`src/rtl/pia_pkg.sv`:
```
// Shared constants and state encoding for the MC6820B side-A access sequencer.
package pia_pkg;

  localparam logic [2:0] CS_SEL      = 3'b011;
  localparam logic [2:0] CS_IDLE     = 3'b000;
  localparam logic [1:0] RS_DATA_DDR = 2'b00;
  localparam logic [1:0] RS_CTRL     = 2'b01;

  typedef enum logic [2:0] {
    StInitSel,
    StInitDdr,
    StInitCr,
    StIdle,
    StWrite,
    StRead,
    StCapture
  } state_e;

endpackage

```
`src/rtl/rr_arb2.sv`:
```
// Two-way round-robin arbiter; the last-grant pointer moves only when a grant is taken.
module rr_arb2 (
  input  logic       enable,
  input  logic       reset,
  input  logic [1:0] req,
  input  logic       advance,
  output logic [1:0] gnt
);

  logic last_q;

  always_comb begin
    gnt = req;
    // On a tie, favour the port that was not granted last.
    if (req == 2'b11) begin
      gnt = last_q ? 2'b01 : 2'b10;
    end
  end

  always_ff @(posedge enable) begin
    if (reset) begin
      last_q <= 1'b1;
    end else if (advance && (|gnt)) begin
      last_q <= gnt[1];
    end
  end

endmodule

```
`src/rtl/pia_access_sequencer.sv`:
```
// Owns the PIA register port: programs DDRA/CRA after reset, then serialises
// register accesses from two requesters with round-robin arbitration.
module pia_access_sequencer
  import pia_pkg::*;
#(
  parameter logic [7:0] INIT_DDRA = 8'h00,
  parameter logic [7:0] INIT_CRA  = 8'h04
) (
  input  logic       enable,
  input  logic       reset,
  input  logic       req0,
  input  logic       req1,
  input  logic [1:0] rs0,
  input  logic [1:0] rs1,
  input  logic       rd0,
  input  logic       rd1,
  input  logic [7:0] wdata0,
  input  logic [7:0] wdata1,
  output logic       done0,
  output logic       done1,
  output logic [7:0] rdata,
  output logic       init_busy,
  output logic [2:0] pia_cs,
  output logic [1:0] pia_rs,
  output logic       pia_rw,
  output logic [7:0] pia_di,
  input  logic [7:0] pia_do
);

  state_e     state_q, state_d;
  logic       port_q, port_d;
  logic [2:0] cs_q, cs_d;
  logic [1:0] rs_q, rs_d;
  logic       rw_q, rw_d;
  logic [7:0] di_q, di_d;
  logic [7:0] rdata_q, rdata_d;
  logic       done0_q, done0_d;
  logic       done1_q, done1_d;
  logic       busy_q, busy_d;
  logic [1:0] gnt;
  logic       sel_rd;
  logic [1:0] sel_rs;
  logic [7:0] sel_wdata;

  rr_arb2 u_arb (
    .enable  (enable),
    .reset   (reset),
    .req     ({req1, req0}),
    .advance (state_q == StIdle),
    .gnt     (gnt)
  );

  assign sel_rd    = gnt[1] ? rd1    : rd0;
  assign sel_rs    = gnt[1] ? rs1    : rs0;
  assign sel_wdata = gnt[1] ? wdata1 : wdata0;

  always_comb begin
    state_d = state_q;
    port_d  = port_q;
    cs_d    = CS_IDLE;
    // RS=01 at idle keeps the PIA from clearing its flags on rw=1 cycles.
    rs_d    = RS_CTRL;
    rw_d    = 1'b1;
    di_d    = 8'h00;
    rdata_d = rdata_q;
    done0_d = 1'b0;
    done1_d = 1'b0;
    unique case (state_q)
      StInitSel: begin
        cs_d    = CS_SEL;
        rw_d    = 1'b0;
        di_d    = INIT_CRA & 8'hFB;
        state_d = StInitDdr;
      end
      StInitDdr: begin
        cs_d    = CS_SEL;
        rs_d    = RS_DATA_DDR;
        rw_d    = 1'b0;
        di_d    = INIT_DDRA;
        state_d = StInitCr;
      end
      StInitCr: begin
        cs_d    = CS_SEL;
        rw_d    = 1'b0;
        di_d    = INIT_CRA | 8'h04;
        state_d = StIdle;
      end
      StIdle: begin
        if (|gnt) begin
          port_d  = gnt[1];
          cs_d    = CS_SEL;
          rs_d    = sel_rs;
          rw_d    = sel_rd;
          di_d    = sel_rd ? 8'h00 : sel_wdata;
          state_d = sel_rd ? StRead : StWrite;
        end
      end
      StWrite: begin
        done0_d = ~port_q;
        done1_d = port_q;
        state_d = StIdle;
      end
      StRead: begin
        state_d = StCapture;
      end
      StCapture: begin
        // DO was registered by the PIA on the edge that closed the read cycle.
        rdata_d = pia_do;
        done0_d = ~port_q;
        done1_d = port_q;
        state_d = StIdle;
      end
      default: state_d = StInitSel;
    endcase
    busy_d = (state_d == StInitSel) || (state_d == StInitDdr) || (state_d == StInitCr);
  end

  always_ff @(posedge enable) begin
    if (reset) begin
      state_q <= StInitSel;
      port_q  <= 1'b0;
      cs_q    <= CS_IDLE;
      rs_q    <= RS_CTRL;
      rw_q    <= 1'b1;
      di_q    <= 8'h00;
      rdata_q <= 8'h00;
      done0_q <= 1'b0;
      done1_q <= 1'b0;
      busy_q  <= 1'b1;
    end else begin
      state_q <= state_d;
      port_q  <= port_d;
      cs_q    <= cs_d;
      rs_q    <= rs_d;
      rw_q    <= rw_d;
      di_q    <= di_d;
      rdata_q <= rdata_d;
      done0_q <= done0_d;
      done1_q <= done1_d;
      busy_q  <= busy_d;
    end
  end

  assign pia_cs    = cs_q;
  assign pia_rs    = rs_q;
  assign pia_rw    = rw_q;
  assign pia_di    = di_q;
  assign rdata     = rdata_q;
  assign done0     = done0_q;
  assign done1     = done1_q;
  assign init_busy = busy_q;

endmodule

```
`config.mk`:
```
export PLATFORM = ihp-sg13g2
export DESIGN_NAME = pia_access_sequencer
export DESIGN_NICKNAME = d
export VERILOG_FILES = /design/src/rtl/pia_pkg.sv /design/src/rtl/rr_arb2.sv /design/src/rtl/pia_access_sequencer.sv
export SDC_FILE = /design/constraint.sdc
export NUM_CORES = 1
export LEC_CHECK = 0
export ABC_AREA = 1
export BUFFER_PORTS_ARGS = -buffer_cell sg13g2_buf_2
export CAP_MARGIN = 0
export CELL_PAD_IN_SITES_DETAIL_PLACEMENT = 1
export CELL_PAD_IN_SITES_GLOBAL_PLACEMENT = 1
export CORE_UTILIZATION = 37
export DETAILED_ROUTE_END_ITERATION = 7
export HOLD_SLACK_MARGIN = 0.1
export PLACE_DENSITY = 0.78
export SYNTH_ARGS = -nofsm -noshare
export SYNTH_HDL_FRONTEND = slang
export SYNTH_HIERARCHICAL = 1
export SYNTH_SLANG_ARGS = --single-unit
export TNS_END_PERCENT = 30
```
`constraint.sdc`:
```
create_clock -name enable -period 1 [get_ports enable]
set_input_delay 0.2 -clock enable [delete_from_list [all_inputs] [get_ports enable]]
set_output_delay 0.2 -clock enable [all_outputs]
set_load 0.1 [all_outputs]
```
# Word-level counts from Yosys, hierarchy flattened
# Cells that the tools add are included.
# W data, S select, Z words.
[totals]
reg_bits = 30
out_inout_bits = 25
elab_cells = 50
[op_classes]
n_eq_ne = 9
muxes = 17
bitwise_logic = 2
reduce_logical = 11
[ops]
columns = ["operator", "count"]
rows = [
  ["$mux W8", 3],
  ["$pmux W8 S2", 1],
  ["$pmux W3 S5", 1],
  ["$mux W2", 5],
  ["$eq A3 B2 Y1 const B", 3],
  ["$eq A3 B3 Y1 const B", 3],
  ["$pmux W2 S2", 2],
  ["$eq A3 B1 Y1 const B", 2],
  ["$logic_not A3 Y1", 2],
  ["$reduce_or A2 Y1", 3],
  ["$reduce_or A3 Y1", 2],
  ["$mux W1", 3],
  ["$mux W3", 1],
  ["$eq A2 B2 Y1 const B", 1],
  ["$logic_or A1 B1 Y1", 2],
  ["$not A1 Y1", 2],
  ["$pmux W1 S2", 1],
  ["$reduce_and A2 Y1", 1],
  ["$logic_and A1 B1 Y1", 1],
]

# Logic depth before layout (Yosys ltp)
[depth]
word_depth = 9
ltp_mapped = 8
mapped_depth_nobuf = 7

# Cells and area by module
# Netlist, hierarchy kept.
[by_module_without_submodules]
columns = ["module", "instances", "cells_each", "area_each_um2"]
rows = [
  ["pia_access_sequencer", 1, 135, 2258.9],
  ["rr_arb2", 1, 12, 136.1],
]

# Worst setup path after synthesis
# No wires, ideal clock.
[synth_timing]
path_kind = "flip-flop to output port"
startpoint = "reg, netlist name pia_cs[0]"
endpoint = "out pia_cs[1]"
t_arrival_ps = 860
required_ps = 800
path_slack_ps = -60
stages_incl_launch_ff = 2
n_path_buf = 1
cell_sequence = "dfrbpq_1 > buf_1"
[synth_lines]
columns = ["item", "line", "text"]
rows = [
  ["end: declaration", "pia_access_sequencer.sv:23", "output logic [2:0] pia_cs,"],
]

# Worst setup path after layout
[layout_timing]
startpoint = "reg u_arb.last_q"
endpoint = "reg di_q[4] (netlist: pia_di[4])"
[layout_between]
elab_cells_between_ends = 8
cone_classes = "mux (7); reduce/logical (1)"
[layout_lines]
columns = ["item", "line", "text"]
rows = [
  ["start: declaration", "rr_arb2.sv:10", "logic last_q;"],
  ["start signal: assignment", "rr_arb2.sv:24", "last_q <= gnt[1];"],
  ["$mux W2", "rr_arb2.sv:16", "gnt = last_q ? 2'b01 : 2'b10;"],
  ["$mux W2", "rr_arb2.sv:15", "if (req == 2'b11) begin"],
  ["net gnt[0]", "pia_access_sequencer.sv:40", "logic [1:0] gnt;"],
  ["$reduce_or A2 Y1", "pia_access_sequencer.sv:89", "if (|gnt) begin"],
  ["$mux W8", "pia_access_sequencer.sv:89", ""],
  ["$pmux W8 S2", "pia_access_sequencer.sv:68", "unique case (state_q)"],
  ["end signal: assignment", "pia_access_sequencer.sv:136", "di_q <= di_d;"],
  ["end: declaration", "pia_access_sequencer.sv:35", "logic [7:0] di_q, di_d;"],
]
# The timed path passes the listed nets, and every way through them passes these cells.
# A chain may end at the register's enable or synchronous reset.

==> metrics.txt <==
status=finished, final reports clean; warnings from Yosys=4; Routed WL=5.42 mm; WP buf/inv=3; CP max FO=7; Routed Antenna Nets=0; Post-DP HPWL=4.55 mm; H-tree levels=2; via total after detailed routing=1,185; # rows=20; first-pass GRT wire length=~8.3 mm; TNS Setup=0 ps; area of the die=around 13,000 um^2; Final Worst Setup Slack=just over 30 ps; initial core utilization=39.5%; initial antenna violation count=0; layout cell share with drive strength beyond 1=35.5%; pwr dens=between 600 and 700 nW/um^2; slew margin rel.=91.2%; Critical Path Max Stage Delay=210 ps; FMAX=1030 MHz; DP Cell Count=243; remaining global-route overflow=0; crit path cell chain=inv_1 -> a21oi_2 -> inv_1 -> nand2_1 -> nand3_1 -> buf_4 -> nor3_2; Die Height=115 um; core footprint=6060 um^2; Final Hold Viols=0; Boundary Pins=59; synthesis-to-finish area growth=39.6%; RePlAce Congestion=0.546; Pins Over Slew Limit=0; total power=2.24 mW; Non-Filler Instances=around 250; Die W=115 um; Hold WS=~210 ps; Max Buffers Root-to-Sink=2; max-fanout violation count=0; vias in the first global route=1,262; IR drop worst, VDD=0.00588 V; Clock Skew=roughly 4.2 ps; Mapped Cells=147; CP delay by family, top=simple AND/OR/NAND/NOR gates; worst hold-check path type=input pin to register; Final setup viols=0; Worst setup EP type=register; Worst EP required=1060 ps; syn_area_per_cell=16.3 um^2; Pre-Repair DR Iteration Count=4; Seq cells post-synth=28; later-pin clock latency in the skew report=roughly 200 ps; cell area after synthesis=2400 um^2; routed length per instance=21.6 um; clock root cell=buf_4; TritonCTS clock tree=done; Tightest Pin Transition=220 ps; Via density=4.72; unique cell type count in the Yosys netlist=24; Slowest-stage cell, CP=dfrbpq_2; drt initial violations=38; final period utilization=96.9%; P_leak=159 nW; IO Port Bufs=57; Tot GR Track Use=5.60%; Critical Path Most Common Cell=inv_1; # DRC=0; commonest cells after routing, fill and taps aside=buf_2 (61), tiehi (28), dfrbpq_1 (26); Worst EP arrival=between 1000 and 1500 ps; DP Worst Slack=-44.6 ps; n_taps=0; TritonCTS buffer count=5; largest net degree at the start of global routing=9; commonest non-fill, non-tap cell in the layout=buf_2; Nets=287; Period minus WS final=~970 ps; register area share after synthesis=57.3%; Startpoint Class=register; CTS Sinks=28; Crit Path Category=register to register; Clock Pin Slew Worst Setup and Hold Paths=roughly 40 ps; # Max-Cap Violations=0; antenna cells=0
metrics by stage:
step                utilization, %  cell area (um^2)
floorplan                        -              2590
finish                        55.2              3340
global route                  55.2              3340
CTS                           54.1              3280
global placement              52.8              3200
detailed placement            52.8              3200
tightest hold or removal path, stage by stage:
cell,delay [ps]
buf_2,60
o21ai_1,80
nor3_1,40
final timing paths:
check | start | to | slack, ps | cells after the start
max | u_arb/last_q$_SDFFE_PP1P_ | pia_di[4]$_SDFF_PP0_ | 30 | 7
min | wdata0[5] | pia_di[5]$_SDFF_PP0_ | 210 | 3
max reg2reg | u_arb/last_q$_SDFFE_PP1P_ | pia_di[4]$_SDFF_PP0_ | 30 | 7
min reg2reg | rdata[3]$_SDFFE_PP0P_ | rdata[3]$_SDFFE_PP0P_ | 290 | 2
state kept, by name (all words and copies together) (netlist names):
name,count
pia_cs,1
u_arb/last_q,1
pia_di,8
rdata,8
state_q,3
done1,1
init_busy,1
port_q,1
done0,1
pia_rw,1
pia_rs,2
cell usage after synthesis:
cell	n	area (um^2)
inv_1	19	103
nor2_1	5	36.3
dfrbpq_1	28	1370
inv_2	3	21.8
nor3_2	1	16.3
buf_2	2	18.1
o21ai_1	17	154
nor4_1	1	10.9
nor2b_1	1	9.07
nand2_2	5	54.4
a21oi_1	18	163
nand2_1	11	79.8
buf_8	1	23.6
buf_4	1	14.5
nor3_1	10	90.7
a21o_1	1	12.7
tielo	1	7.26
inv_8	1	18.1
nor2_2	2	21.8
nand2b_1	7	63.5
buf_1	3	21.8
and3_1	1	12.7
nand3_1	6	54.4
tiehi	2	14.5
area by class of cell:
class                   count  area (um^2)
tie cells                  29          210
flip-flops and latches     28         1380
fillers                   445         2720
inverters                  23          143
clock buffers               5         72.6
repair buffers             80          715
multi-input cells          86          827
cell families (layout without fill, tap and decap cells):
kind of cell / after synthesis / after routing / synth area share (%)
DFF: 28 / 28 / 57.3
other: 3 / 29 / 0.909
buffers and inverters: 30 / 108 / 9.24
AOI/OAI and AO/OA: 36 / 36 / 13.8
and+or+nand+nor: 50 / 50 / 18.8
where the power goes:
group / internal, mW / total, mW / switching (mW)
clock: 0.185 / 0.399 / 0.215
sequential: 1.53 / 1.54 / 0.0113
combinational: 0.102 / 0.303 / 0.200
layer usage:
layer / vias up / wire (um) / GRT usage (%)
Metal5: - / 0 / 0
Metal4: 0 / 104 / 0
Metal3: 15 / 2030 / 7.91
Metal2: 496 / 3280 / 15.5
Metal1: 674 / - / -
what timing repair did:
| action | 4_1_cts | 5_1_grt |
|---|---|---|
| pin swaps | 1 | 2 |
| hold buffers | 0 | 0 |
| resized for setup | 0 | 9 |
| gates cloned | 0 | 0 |
| setup buffers | 1 | 2 |
| endpoints found under the setup margin | 5 | 15 |
Note: power is estimated with default switching activity, not from simulation.
